File: config.mk
export PLATFORM = ihp-sg13g2
export DESIGN_NAME = rom_read_scheduler
export DESIGN_NICKNAME = d
export VERILOG_FILES = /design/src/rtl/rom_read_scheduler.sv
export SDC_FILE = /design/constraint.sdc
export NUM_CORES = 1
export LEC_CHECK = 0
export ABC_AREA = 1
export BUFFER_PORTS_ARGS = -buffer_cell sg13g2_buf_1
export CORE_MARGIN = 35
export CORE_UTILIZATION = 35
export CTS_CLUSTER_DIAMETER = 200
export DETAILED_ROUTE_END_ITERATION = 8
export PLACE_DENSITY = 0.55
export SKIP_LAST_GASP = 1
export SYNTH_ARGS = -nofsm -noshare
export SYNTH_HDL_FRONTEND = slang
export SYNTH_SLANG_ARGS = --single-unit
export TNS_END_PERCENT = 50
File: constraint.sdc
create_clock -name clk -period 1.2 [get_ports clk]
set_input_delay 0.12 -clock clk [delete_from_list [all_inputs] [get_ports clk]]
set_output_delay 0.12 -clock clk [all_outputs]
set_load 0.02 [all_outputs]
File: src/rtl/rom_read_scheduler.sv
// ============================================================================
// rom_read_scheduler: two-requester burst reader of a shared ROM with a
// credit-controlled output FIFO. Option ROM_SCHED_FIXED_PRIO_EN. Rev 1.0
// ============================================================================
`timescale 1ns/1ps
`default_nettype none

module rom_read_scheduler #(
  parameter int AW         = 10,
  parameter int DW         = 16,
  parameter int ROM_LAT    = 1,
  parameter int FIFO_DEPTH = 4
) (
  input  logic          clk,
  input  logic          rst,
  input  logic [1:0]    req_valid,
  input  logic [AW-1:0] req_addr0,
  input  logic [AW-1:0] req_addr1,
  input  logic [AW:0]   req_len0,
  input  logic [AW:0]   req_len1,
  output logic [1:0]    req_ready,
  output logic          rom_en,
  output logic [AW-1:0] rom_addr,
  input  logic [DW-1:0] rom_data,
  output logic          out_valid,
  input  logic          out_ready,
  output logic [DW-1:0] out_data,
  output logic          out_id,
  output logic          out_last,
  output logic          busy
);

  localparam int PW = (FIFO_DEPTH > 1) ? $clog2(FIFO_DEPTH) : 1;
  localparam int CW = $clog2(FIFO_DEPTH + ROM_LAT + 1);

  localparam logic [0:0] S_IDLE  = 1'b0;
  localparam logic [0:0] S_BURST = 1'b1;

  logic [0:0]         r_state;
  logic [AW-1:0]      r_addr;
  logic [AW:0]        r_remain;
  logic               r_id;

  logic [ROM_LAT-1:0] r_pv;
  logic [ROM_LAT-1:0] r_pid;
  logic [ROM_LAT-1:0] r_plast;

  logic [DW-1:0]      r_mem_data [FIFO_DEPTH];
  logic               r_mem_id   [FIFO_DEPTH];
  logic               r_mem_last [FIFO_DEPTH];
  logic [PW-1:0]      r_wr_ptr;
  logic [PW-1:0]      r_rd_ptr;
  logic [CW-1:0]      r_count;

  logic               w_grant;
  logic               w_gnt_id;
  logic [AW-1:0]      w_gnt_addr;
  logic [AW:0]        w_gnt_len;
  logic [CW-1:0]      w_inflight;
  logic               w_credit_ok;
  logic               w_issue;
  logic               w_push;
  logic               w_pop;

  // Requests are only looked at in IDLE; reset masks the combinational accept.
  assign w_grant    = (r_state == S_IDLE) && (|req_valid) && !rst;
  assign w_gnt_addr = w_gnt_id ? req_addr1 : req_addr0;
  assign w_gnt_len  = w_gnt_id ? req_len1  : req_len0;

`ifdef ROM_SCHED_FIXED_PRIO_EN
  assign w_gnt_id = ~req_valid[0];
`else
  logic r_rr_ptr;

  // On a tie the pointer names the winner; it always moves to the loser.
  assign w_gnt_id = (&req_valid) ? r_rr_ptr : req_valid[1];

  always_ff @(posedge clk or posedge rst) begin
    if (rst) begin
      r_rr_ptr <= 1'b0;
    end else if (w_grant) begin
      r_rr_ptr <= ~w_gnt_id;
    end
  end
`endif

  always_comb begin
    w_inflight = '0;
    for (int k = 0; k < ROM_LAT; k++) begin
      w_inflight = w_inflight + CW'(r_pv[k]);
    end
  end

  // Every issued read owns a FIFO slot until popped, so the FIFO never overflows.
  assign w_credit_ok = (r_count + w_inflight) < CW'(FIFO_DEPTH);
  assign w_issue     = (r_state == S_BURST) && w_credit_ok;
  assign w_push      = r_pv[ROM_LAT-1];
  assign w_pop       = out_valid && out_ready;

  always_ff @(posedge clk or posedge rst) begin
    if (rst) begin
      r_state  <= S_IDLE;
      r_addr   <= '0;
      r_remain <= '0;
      r_id     <= 1'b0;
    end else begin
      case (r_state)
        S_IDLE: begin
          if (w_grant) begin
            r_addr   <= w_gnt_addr;
            r_remain <= w_gnt_len;
            r_id     <= w_gnt_id;
            if (w_gnt_len != '0) begin
              r_state <= S_BURST;
            end
          end
        end
        S_BURST: begin
          if (w_issue) begin
            r_addr   <= r_addr + AW'(1);
            r_remain <= r_remain - (AW+1)'(1);
            if (r_remain == (AW+1)'(1)) begin
              r_state <= S_IDLE;
            end
          end
        end
        default: r_state <= S_IDLE;
      endcase
    end
  end

  always_ff @(posedge clk or posedge rst) begin
    if (rst) begin
      r_pv    <= '0;
      r_pid   <= '0;
      r_plast <= '0;
    end else begin
      r_pv[0]    <= w_issue;
      r_pid[0]   <= r_id;
      r_plast[0] <= w_issue && (r_remain == (AW+1)'(1));
      for (int k = 1; k < ROM_LAT; k++) begin
        r_pv[k]    <= r_pv[k-1];
        r_pid[k]   <= r_pid[k-1];
        r_plast[k] <= r_plast[k-1];
      end
    end
  end

  always_ff @(posedge clk or posedge rst) begin
    if (rst) begin
      r_wr_ptr <= '0;
      r_rd_ptr <= '0;
      r_count  <= '0;
    end else begin
      if (w_push) begin
        r_wr_ptr <= (r_wr_ptr == PW'(FIFO_DEPTH-1)) ? '0 : r_wr_ptr + PW'(1);
      end
      if (w_pop) begin
        r_rd_ptr <= (r_rd_ptr == PW'(FIFO_DEPTH-1)) ? '0 : r_rd_ptr + PW'(1);
      end
      case ({w_push, w_pop})
        2'b10:   r_count <= r_count + CW'(1);
        2'b01:   r_count <= r_count - CW'(1);
        default: r_count <= r_count;
      endcase
    end
  end

  always_ff @(posedge clk) begin
    if (w_push) begin
      r_mem_data[r_wr_ptr] <= rom_data;
      r_mem_id[r_wr_ptr]   <= r_pid[ROM_LAT-1];
      r_mem_last[r_wr_ptr] <= r_plast[ROM_LAT-1];
    end
  end

  assign req_ready = w_grant ? (w_gnt_id ? 2'b10 : 2'b01) : 2'b00;
  assign rom_en    = w_issue;
  assign rom_addr  = w_issue ? r_addr : '0;
  assign out_valid = (r_count != '0);
  assign out_data  = out_valid ? r_mem_data[r_rd_ptr] : '0;
  assign out_id    = out_valid && r_mem_id[r_rd_ptr];
  assign out_last  = out_valid && r_mem_last[r_rd_ptr];
  assign busy      = (r_state != S_IDLE) || out_valid || (|r_pv);

endmodule

`default_nettype wire
==> summary by stage, run 1 <==
Synth
The share of synthesized area occupied by flip-flops and latches is 0.5133. Synthesis handed over a netlist of 702 instances. The synthesized-area fraction occupied by and/or/nand/nor cells is 0.2226. The average size of a mapped cell is 14.41 um2. The post-synthesis compound-gate area fraction is 0.1765. The synthesized netlist contains 27 unique library cells. After synthesis, the largest family of logic cells by area is simple AND/OR/NAND/NOR gates. The prevailing post-synth register cell is sg13g2_dfrbpq_1. The post-synthesis instance area is 10120 um2. The most repeated cell in the gate-level netlist after synthesis is sg13g2_o21ai_1. The cell type with the highest aggregate area in the netlist is sg13g2_dfrbpq_1. The post-synthesis share of cell area spent on xor and xnor gates is 0.007174. For this run, the number of Yosys warnings is 1.

By area the synthesized netlist is led by sg13g2_dfrbpq_1, sg13g2_o21ai_1, sg13g2_nand2_1. Of the post-synthesis cell area, the part taken by muxes is 0.001793. The number of flip-flops and latches in the synthesized netlist is 106. The share of synthesized area in the top cell type comes to 0.5133.

In the synthesized netlist, the cells that appear most often are sg13g2_o21ai_1, sg13g2_nand2_1, sg13g2_dfrbpq_1.

STA
After layout, the worst setup slack is -0.09667 ns. Setup violations remaining at the end of the flow were counted as 29. The worst max-slew margin expressed relative to the limit is 0.9031.

The post-route minimum period is 1.297 ns. The max-fanout violation count came to 1. The part of the cycle the worst path needs is 1.081. Setup repair after global routing could not meet its margin everywhere. The number of hold violations in the final report is 0. The final-layout setup total negative slack is -1.409 ns. At the pin with the least slew margin, the transition time is 0.2429 ns. The worst-case clock skew is 0.02184 ns. The final-report max-slew violation count came to 0. The highest attainable clock frequency is 771.2 MHz.

Layout
The fraction of final layout cells with drive strength greater than 1 is 0.1633. The area added between synthesis and finish is 31.31%. The total inserted antenna cells is 0. Fill cells in the final layout number 1701.

The layout net count is 1002. The final core utilization is 0.4701.

CTS
The root buffer selected by CTS is sg13g2_buf_8. The H-tree depth is 4. The clock tree from TritonCTS is done.

The number of CTS-inserted buffers is 17. The maximum count of clock buffers along a single path is 2. The clock insertion delay at the later pin of the skew report is 0.31 ns. Clock-pin slew was measured on the worst setup and hold paths at 0.03 ns. Counting every sink on the clock net gives 106.

GRT
The initial antenna violation count is 0. The number of global-route vias before repair is 5291. Entering global routing, the biggest net connects 17 pins.

The global-route congestion overflow total is 0. In the global route stage, overall resource usage came out at 0.04959. The global-route wire length before repair is 33290 um.

Drt
After the first detailed-routing iteration, the DRC count stood at 193. The iteration count of the initial detailed-routing pass is 4. Dividing the detail-routed via count by the number of cells gives 5.273. The total routed wirelength is 21450 um. The count of nets left with antenna violations after detail routing is 0.

The wire length per cell is 22.74 um. After detailed routing, the number of remaining DRC violations is 0. The number of vias after detailed routing is 4972.

Floorplanning
The horizontal die dimension is 240.0 um. The total area inside the core boundary comes to 28260 um2. The number of top-level pins is 96. The design received a total of 0 well taps at floorplan. The floorplan step defined a die boundary enclosing 57610 um2.

The chip height is 240.0 um. The starting utilization of the core area is 0.3580. The floorplan has 44 rows.

Setup path
The number of cells on the worst reg-to-reg path is 11. The startpoint type of the worst setup path is a flop. The sort of element at the end of the critical path is a flop. The critical register-to-register path endpoint is r_addr[5]$_DFFE_PP0P_. The source of the worst register-to-register timing path is r_count[0]$_DFFE_PP0P_. Data on the critical path is required at its endpoint by 1.37 ns. The worst setup path is of the reg2reg kind. The arrival time at the worst endpoint is 1.47 ns.

In this run the worst path has a maximum fanout of 8. The setup slack on the worst flop-to-flop path is -0.1 ns.

Run status
The checks that failed: fanout limit, setup timing. The flow ran to the end, but the final reports show violations.

Place
After legalization and detailed placement, the total HPWL measured 16930 um. Input and output buffers added on the ports amount to 95. Before CTS, the worst setup slack after placement is 0.02564 ns. At the end of routability-driven placement, the weighted congestion stood at 0.5531.

Power and ir drop
In this run the static leakage power is 1.019 uW. The total power divided by cell area is 1364 nW/um2. The worst voltage drop across the vdd grid is 17740 uV. Power comes to 18120 uW.

Worst hold path
The worst hold path was traced through 3 stages. The startpoint identified for the worst hold timing path is rom_data[12]. The worst hold path belongs to the class in2reg. The worst hold path terminates at r_mem_data[3][12]$_DFFE_PP_.

Job
The tool flagged a number of max-cap violations equal to 0.
## cell usage in the layout (no fill, tap or decap), types with 5 or more instances in the layout
| cell type | netlist | final |
|---|---|---|
| sg13g2_buf_8 | 2 | 25 |
| sg13g2_inv_2 | 4 | 6 |
| sg13g2_a21oi_1 | 54 | 35 |
| sg13g2_buf_2 | 1 | 37 |
| sg13g2_tiehi | 1 | 72 |
| sg13g2_nor2_1 | 45 | 34 |
| sg13g2_a21oi_2 | 0 | 19 |
| sg13g2_nand2_1 | 116 | 107 |
| sg13g2_nand2b_1 | 53 | 53 |
| sg13g2_a22oi_1 | 5 | 5 |
| sg13g2_o21ai_1 | 134 | 134 |
| sg13g2_nand3_1 | 32 | 32 |
| sg13g2_dfrbpq_1 | 106 | 102 |
| sg13g2_inv_1 | 76 | 77 |
| sg13g2_nor2_2 | 5 | 16 |
| sg13g2_nand2_2 | 6 | 15 |
| sg13g2_buf_16 | 0 | 20 |
| sg13g2_buf_1 | 32 | 116 |
| sg13g2_nor3_2 | 3 | 5 |
## kinds of logic after synthesis
logic type      Yosys count
xor+xnor                  5
other cells               1
flops                   106
buf+inv                 119
mux                       1
compound gates          195
simple gates            275
## power breakdown
| part | switching (uW) | internal [uW] | total (uW) |
|---|---|---|---|
| registers | 578 | 7100 | 7680 |
| clock network | 1030 | 2010 | 3040 |
| logic | 3960 | 3430 | 7400 |
## per-stage QoR
| stage | cells | hold WS (ns) | cell area [um2] |
|---|---|---|---|
| 2_1_floorplan | 773 | 0.1927 | 10630 |
| 3_3_place_gp | 902 | 0.2066 | 11630 |
| 3_5_place_dp | 902 | 0.2097 | 11630 |
| 4_1_cts | 928 | 0.02349 | 12770 |
| 5_1_grt | 943 | 0.002437 | 13290 |
| 6_report | 943 | 0.05043 | 13290 |
## critical path: stages, from the launching register on
cell             delay [ns]
sg13g2_dfrbpq_2        0.21
sg13g2_nand2_2         0.07
sg13g2_buf_2           0.10
sg13g2_nor3_2          0.10
sg13g2_nor2_2          0.07
sg13g2_buf_2           0.09
sg13g2_buf_8           0.08
sg13g2_nor2_2          0.12
sg13g2_buf_2           0.12
sg13g2_buf_8           0.08
sg13g2_a21oi_1         0.05
sg13g2_o21ai_1         0.10
## registers in the layout, indices dropped and copies added (netlist names), 2 cells and up
register / flops
r_remain: 11
r_count: 3
r_addr: 10
r_wr_ptr: 2
r_mem_id: 4
r_rd_ptr: 2
r_mem_last: 4
r_mem_data: 64
## worst max-delay path by stage
stage / slack [ns] / startpoint / endpoint
global placement: 0.04 / r_count[0]$_DFFE_PP0P_ / rom_addr[4]
floorplan: 0.14 / r_pv$_DFF_PP0_ / r_addr[0]$_DFFE_PP0P_
CTS: -0.07 / r_count[0]$_DFFE_PP0P_ / rom_addr[1]
detailed placement: 0.03 / r_count[0]$_DFFE_PP0P_ / r_addr[2]$_DFFE_PP0P_
finish: -0.1 / r_count[0]$_DFFE_PP0P_ / r_addr[5]$_DFFE_PP0P_
global route: -0.14 / r_rd_ptr[0]$_DFFE_PP0P_ / out_data[4]
## layer usage
layer   GRT usage  wire, um  vias to the layer above
Metal1          -         -                     2774
Metal2     0.1085     10680                     2168
Metal3    0.09119     10650                       30
Metal4          0       110                        0
Metal5          0         0                        -
## final cells by class
type / instances / area [um2] / area share
Timing Repair Buffer: 186 / 1999 / 0.1505
Inverter: 80 / 462.7 / 0.03483
Tie cell: 72 / 522.5 / 0.03933
Clock buffer: 17 / 749.3 / 0.05641
Sequential cell: 106 / 5200 / 0.3914
Multi-Input combinational cell: 476 / 4318 / 0.3250
Clock inverter: 6 / 32.66 / 0.002458
## repair_timing
action / 4_1_cts / 5_1_grt
pin swaps: 11 / 19
setup endpoints to repair: 31 / 53
setup buffers: 4 / 14
hold buffers: 0 / 1
hold endpoints to repair: 0 / 3
gates resized for setup: 73 / 62
Power figures use the tool's default switching activity.
==> inputs of run 2 (changes only) <==
--- a/config.mk
+++ b/config.mk
@@ -7,11 +7,11 @@
 export LEC_CHECK = 0
 export ABC_AREA = 1
 export BUFFER_PORTS_ARGS = -buffer_cell sg13g2_buf_1
+export CORE_ASPECT_RATIO = 0.8
 export CORE_MARGIN = 35
 export CORE_UTILIZATION = 35
 export CTS_CLUSTER_DIAMETER = 200
 export DETAILED_ROUTE_END_ITERATION = 8
-export PLACE_DENSITY = 0.55
 export SKIP_LAST_GASP = 1
 export SYNTH_ARGS = -nofsm -noshare
 export SYNTH_HDL_FRONTEND = slang
==> summary by stage, run 2 (synthesis gave the netlist of run 1 again) <==
STA
Setup repair after global routing could not meet its margin everywhere. The final setup violation count is 14. The actual transition at the worst max-transition pin is 0.2970 ns. The number of hold violations in the final report is 0. The final-report max-slew violation count came to 0.

The final worst hold slack is 0.05219 ns. For the final database, setup skew stands at 0.006432 ns. The setup slack after layout is -0.03959 ns. The final-layout setup total negative slack is -0.3788 ns. For this run, the top clock speed supported by timing is 806.7 MHz. Dividing the final minimum period by the clock period gives 1.033. The max-fanout violation count is 1.

For the finished layout, the period the worst path requires is 1.240 ns. The worst pin sits at a relative slew slack of 0.8815.

Setup path
The critical path is of the reg2out type. At the worst endpoint, the required time is 1.08 ns. The source of the worst register-to-register timing path is r_count[1]$_DFFE_PP0P_. The maximum fanout encountered on the critical timing path is 8. For this run, the slowest stage of the critical path takes 0.21 ns. Tracing the worst setup path back leads to its startpoint at r_rd_ptr[0]$_DFFE_PP0P_. The sort of element at the end of the critical path is an output port.

Traced cell by cell, the critical path runs through inv_4, buf_16, buf_4, buf_8, a21oi_2, o21ai_1, a21oi_1, buf_2. The master of the slowest instance on the critical path is sg13g2_dfrbpq_2. Data arrives at the worst endpoint at 1.12 ns.

The startpoint type of the worst setup path is a flop.

Drt
The routed length on Metal3 is 10460 um. The routed layout has 5165 vias. Using the TritonRoute via totals, the vias-per-cell ratio works out to 5.380. The Metal2 wire length is 11560 um.

Once detail routing completed, the nets flagged for antenna violations numbered 0. The total routed wirelength is 22250 um. The residual DRC count is 0. After detailed routing, the Metal4 layer carries 226 um of wire. The wire length per cell is 23.17 um. The iteration count of the initial detailed-routing pass is 4. After the first detailed-routing iteration, the DRC count stood at 220.

Layout
The register with the most flip-flops in the final layout is r_mem_data. Counting the fill cells in the layout gives 1667. The leading cell type in the layout, fill and taps excluded is sg13g2_o21ai_1. The number of flip-flops in the largest register is 64. The final core utilization is 0.4822. The final layout contains 1019 nets. Of the cells placed in the final design, the portion with a size suffix greater than 1 is 0.1531.

The total inserted antenna cells is 0. The area added between synthesis and finish is 33.21%. In the layout the commonest cells are sg13g2_o21ai_1, sg13g2_buf_1, sg13g2_nand2_1. Summing all non-filler instances in the final layout gives an area of 13480 um2. In the final layout, the registers with the most flip-flops are r_mem_data x64, r_remain x11, r_addr x10.

Place
The final HPWL from detailed placement is 17520 um. The number of buffers inserted by port buffering is 95. The placed instance area is 11780 um2. The routability-driven placement congestion ratio is 0.5394. Prior to clock tree synthesis, the placed netlist has a worst setup slack of 0.05493 ns.

Run status
The final reports fail on fanout limit, setup timing. The run finished, with violations left.

GRT
The global-route layer with the greatest usage is Metal2. The routing usage on Metal2 is 0.1145. The initial antenna violation count is 0. The global-route congestion overflow total is 0. The global-route Metal3 utilization is 0.08826. The number of global-route vias before repair is 5310.

Entering global routing, the biggest net connects 17 pins. In the global route stage, Metal4 resource usage came out at 0.0004489. The overall track demand over capacity in global routing is 0.05011. The first global-routing pass estimated 33520 um of wire.

CTS
The number of CTS-inserted buffers is 17. The maximum count of clock buffers along a single path is 2. Counting every sink on the clock net gives 106.

The number of buffers inserted by hold repair at cts is 0. The clock transition time at the flip-flop clock pins of the worst setup and hold paths is 0.03 ns. The H-tree depth is 4. Clock tree synthesis selected as its root buffer the cell sg13g2_buf_8. The clock tree from TritonCTS is done.

The clock insertion delay at the later pin of the skew report is 0.30 ns.

Floorplanning
For this floorplan the total number of well-tap instances is 0. The core outline area is 27950 um2. In this run the core area contains 39 standard-cell rows. The die is 260.1 um wide. The chip height is 222.1 um. The starting utilization of the core area is 0.3620. The floorplan step defined a die boundary enclosing 57760 um2.

The number of top-level pins is 96.

Power and ir drop
Power spread over the standard cell area amounts to 1359 nW/um2. The worst voltage drop across the vdd grid is 21440 uV. Summed over all cells, the static leakage comes to 0.9910 uW.

Job
The number of maximum-capacitance constraint violations is 0.

Worst hold path
The worst hold path begins at rom_data[6]. The classification of the worst-slack hold path is in2reg.
[run 2: worst paths after layout]
check | depth (start not counted) | slack (ns) | endpoint
hold reg to reg | 0 | 0.21 | r_pid$_DFF_PP0_
setup reg to reg | 11 | 0.01 | r_remain[3]$_DFFE_PP0P_
hold / removal | 3 | 0.05 | r_mem_data[3][6]$_DFFE_PP_
setup / recovery | 8 | -0.04 | out_data[3]
min in group asynchronous | 2 | 0.17 | r_remain[9]$_DFFE_PP0P_
max in group asynchronous | 3 | 0.71 | r_addr[2]$_DFFE_PP0P_
[run 2: area by class of cell]
cell class                      instances  area, um2  area share
Clock buffer                           17      749.3     0.05560
Clock inverter                          6      32.66    0.002423
Inverter                               80      464.5     0.03446
Multi-Input combinational cell        476       4280      0.3176
Sequential cell                       106       5202      0.3860
Tie cell                               72      522.5     0.03877
Timing Repair Buffer                  203       2226      0.1652
[run 2: what timing repair did]
| action | 4_1_cts | 5_1_grt |
|---|---|---|
| setup buffers | 7 | 15 |
| pin swaps | 9 | 16 |
| endpoints found under the setup margin | 30 | 53 |
| resized for setup | 72 | 60 |
[run 2: critical path, delay by kind of cell (launching register included)]
family / cells / cell delay, ns
buf+inv: 5 / 0.41
flops: 1 / 0.21
compound gates: 3 / 0.19
[run 2: report_power, final]
part / internal (uW) / switching, uW
logic: 3570 / 4020
registers: 7100 / 581
clock network: 2010 / 1030
total: 12700 / 5630
[run 2: metal layers]
| layer | part of all wire | vias up |
|---|---|---|
| Metal3 | 0.47 | 49 |
| Metal1 | - | 2807 |
| Metal5 | 0 | - |
| Metal4 | 0.010 | 0 |
| Metal2 | 0.52 | 2309 |
[run 2: metrics by stage]
| step | total power, uW | std cells |
|---|---|---|
| global placement | 13560 | 915 |
| floorplan | 11500 | 773 |
| CTS | 17400 | 945 |
| detailed placement | 13660 | 915 |
| finish | 18310 | 960 |
| global route | 19390 | 960 |
==> inputs of run 3 (changes only) <==
--- a/config.mk
+++ b/config.mk
@@ -7,11 +7,14 @@
 export LEC_CHECK = 0
 export ABC_AREA = 1
 export BUFFER_PORTS_ARGS = -buffer_cell sg13g2_buf_1
+export CELL_PAD_IN_SITES_DETAIL_PLACEMENT = 1
+export CELL_PAD_IN_SITES_GLOBAL_PLACEMENT = 1
 export CORE_ASPECT_RATIO = 0.8
 export CORE_MARGIN = 35
 export CORE_UTILIZATION = 35
 export CTS_CLUSTER_DIAMETER = 200
 export DETAILED_ROUTE_END_ITERATION = 8
+export PLACE_DENSITY_LB_ADDON = 0.1
 export SKIP_LAST_GASP = 1
 export SYNTH_ARGS = -nofsm -noshare
 export SYNTH_HDL_FRONTEND = slang
==> constraint.sdc (replaced) <==
create_clock -name clk -period 1.2 [get_ports clk]
set_input_delay 0.06 -clock clk [delete_from_list [all_inputs] [get_ports clk]]
set_output_delay 0.06 -clock clk [all_outputs]
set_load 0.02 [all_outputs]
==> summary by stage, run 3 (synthesis gave the netlist of run 1 again) <==
STA
After layout, the minimum clock period comes to 1.275 ns. The part of the cycle the worst path needs is 1.062. Setup violations remaining at the end of the flow were counted as 23. The worst pin sits at a relative slew slack of 0.8893.

For the final routed database, the setup TNS stands at -0.8715 ns. The actual transition at the worst max-transition pin is 0.2775 ns. The final-report max-slew violation count is 0. The max-fanout violation count is 1. The highest attainable clock frequency is 784.6 MHz. The worst-case clock skew is 0.005393 ns. The number of hold violations in the final report came to 0.

Setup repair after global routing could not meet its margin everywhere. Across all setup checks in the final design, the least slack found is -0.07460 ns.

Power and ir drop
Of the total power, the share spent switching nets is 0.3193. For this design the static power due to leakage is 0.9032 uW. Summed over all nets, the switching power comes to 5734 uW. The combinational power share is 0.401.

Across the VDD grid, the largest voltage drop is 21810 uV. The internal portion of the total power is 12220 uW. The total power divided by cell area is 1349 nW/um2. The power share of the sequential group is 0.429.

The fraction of power consumed by the clock network is 0.170.

Floorplanning
The floorplan has 39 rows. The starting utilization of the core area is 0.3620. The chip height is 222.1 um. The number of top-level pins is 96. The horizontal die dimension is 260.1 um.

The die outline area is 57760 um2. The number of tap cells inserted is 0. The total area inside the core boundary comes to 27950 um2.

CTS
Counting along the longest clock path gives a buffer depth of 2. For the worst-skew pair, the clock arrives at the later sink with an insertion delay of 0.30 ns. Clock tree synthesis found a total of 106 sinks.

The clock transition time at the flip-flop clock pins of the worst setup and hold paths is 0.03 ns. The H-tree depth is 4. The cell sitting at the root of the clock tree is a sg13g2_buf_8. TritonCTS built the clock tree. The number of CTS-inserted buffers is 17.

Drt
The residual DRC count is 0. For this block, the via count after detailed routing is 5197. After detailed routing, the average wire length per cell comes to 25.60 um.

The detail route stage leaves a number of antenna-violating nets equal to 0. The iteration count of the initial detailed-routing pass is 4. The via density per instance is 5.374. Wires add up to 24760 um. The number of violations reported at the end of detailed-routing iteration 0 is 182.

GRT
For this run, the total global-route usage over all layers was measured as 0.05557. The initial antenna violation count is 0. The number of global-route vias before repair came to 5579. The first global-routing pass estimated 37700 um of wire. The global-route congestion overflow total is 0. Entering global routing, the biggest net connects 17 pins.

Setup path
In this run the worst setup path begins at r_count[1]$_DFFE_PP0P_. The startpoint type of the worst setup path is a flop. The arrival time at the worst endpoint is 1.44 ns.

The maximum fanout encountered on the critical timing path is 6. The critical path data required time is 1.37 ns. The endpoint identified for the worst register-to-register timing path is r_remain[9]$_DFFE_PP0P_. The master of the slowest instance on the critical path is sg13g2_dfrbpq_2. The most critical setup path has its endpoint at r_remain[9]$_DFFE_PP0P_. For the worst flop-to-flop path, the logic depth is 12. The critical path goes through nand2_2, o21ai_1, nand2_1, nor2_2, buf_2, buf_8, nor2_2, buf_8, buf_1, nor2_2, o21ai_1, o21ai_1.

By startpoint and endpoint, the worst setup path is classified as reg2reg. STA classifies the critical path endpoint as a flop. The setup slack on the worst flop-to-flop path is -0.07 ns. For this run, the slowest stage of the critical path takes 0.20 ns. In this run the critical register-to-register path is launched from r_count[1]$_DFFE_PP0P_.

Place
The number of buffers inserted by port buffering is 95. The cell count after placement is 909. The routability-driven placement congestion ratio is 0.5082.

Once detailed placement completed, the half-perimeter wirelength came to 19590 um.

Layout
The layout has 1998 filler cells. The register with the most flip-flops in the layout has 64 of them. The final core utilization is 0.4762.

More flip-flops sit in one register than any other, and that register is r_mem_data. The post-route non-filler standard cell count is 967. Of the cells placed in the final design, the portion with a size suffix greater than 1 is 0.1406. Relative to the synthesized area, the layout overhead comes to 31.56%. The sequential cells in the finished layout cover a total of 5202 um2. For this run, the post-layout net count is 1026.

The repair_antennas step left the layout with diodes totalling 0. The multi-input gate area in the final layout is 4253 um2. The top cell types in the final layout, fill and taps aside, are sg13g2_buf_1, sg13g2_o21ai_1, sg13g2_nand2_1. Leaving out fill and tap cells, the most frequent cell in the layout is sg13g2_buf_1. The largest registers in the layout are r_mem_data x64, r_remain x11, r_addr x10.

Run status
The final reports fail on fanout limit, setup timing. The flow ran to the end, but the final reports show violations.

Worst hold path
The hold path startpoint is rom_data[5]. The classification of the worst-slack hold path is in2reg.

Job
The number of maximum-capacitance constraint violations is 0.
-- run 3: changes by cell type in the layout (fill, tap and decap cells not counted), sizes merged --
| cell | previous run | this run |
|---|---|---|
| buf | 220 | 217 |
| dlygate4sd3 | 0 | 10 |
-- run 3: how the worst min path moves through the flow --
stage | endpoint | cells after the start
floorplan | r_pid$_DFF_PP0_ | 0
global placement | r_pid$_DFF_PP0_ | 0
detailed placement | r_pid$_DFF_PP0_ | 0
CTS | r_mem_data[3][12]$_DFFE_PP_ | 3
global route | r_addr[1]$_DFFE_PP0P_ | 3
finish | r_mem_data[3][5]$_DFFE_PP_ | 3
-- run 3: critical path: cells and delay by family, from the launching register on --
kind / cells / cell delay, ns
compound gates: 3 / 0.23
buf+inv: 4 / 0.35
flops: 1 / 0.20
simple gates: 5 / 0.38
-- run 3: cell type report --
cell class,count,share of cell area
Clock buffer,17,0.05630
Clock inverter,6,0.002454
Inverter,80,0.03490
Multi-Input combinational cell,476,0.3195
Sequential cell,106,0.3908
Tie cell,72,0.03926
Timing Repair Buffer,210,0.1568
-- run 3: power by group through the flow --
| stage | clock network [uW] | registers [uW] | logic, uW |
|---|---|---|---|
| after detailed placement | 0 | 7720 | 6100 |
| after floorplan | 0 | 7510 | 3990 |
| after CTS | 3110 | 7690 | 6620 |
| final | 3050 | 7700 | 7210 |
| after global routing | 3230 | 7830 | 8010 |
| after global placement | 0 | 7670 | 5920 |
-- run 3: timing repair --
item / in CTS / in global routing
cloned: 0 / 0
setup buffers: 4 / 21
hold endpoints to repair: 24 / 0
pin swaps: 5 / 17
hold buffers: 10 / 0
setup endpoints to repair: 31 / 51
resized for setup: 63 / 41
-- run 3: layer usage --
layer   track usage  up-vias  part of all wire  routed length, um
Metal1            -     2813                 -                  -
Metal2       0.1423     2344              0.58              14260
Metal3      0.08635       40              0.42              10380
Metal4            0        0            0.0048                118
Metal5            0        -                 0                  0
-- run 3: per-stage QoR --
| step | hold WS [ns] | instance area, um2 | setup WS (ns) | total power, uW |
|---|---|---|---|---|
| detailed placement | 0.2257 | 11700 | -0.01436 | 13820 |
| global placement | 0.2174 | 11700 | 0.08649 | 13590 |
| global route | 0.01694 | 13310 | -0.1319 | 19080 |
| floorplan | 0.1927 | 10630 | 0.1380 | 11500 |
| CTS | 0.001642 | 12890 | -0.03314 | 17420 |
| finish | 0.01227 | 13310 | -0.07460 | 17960 |
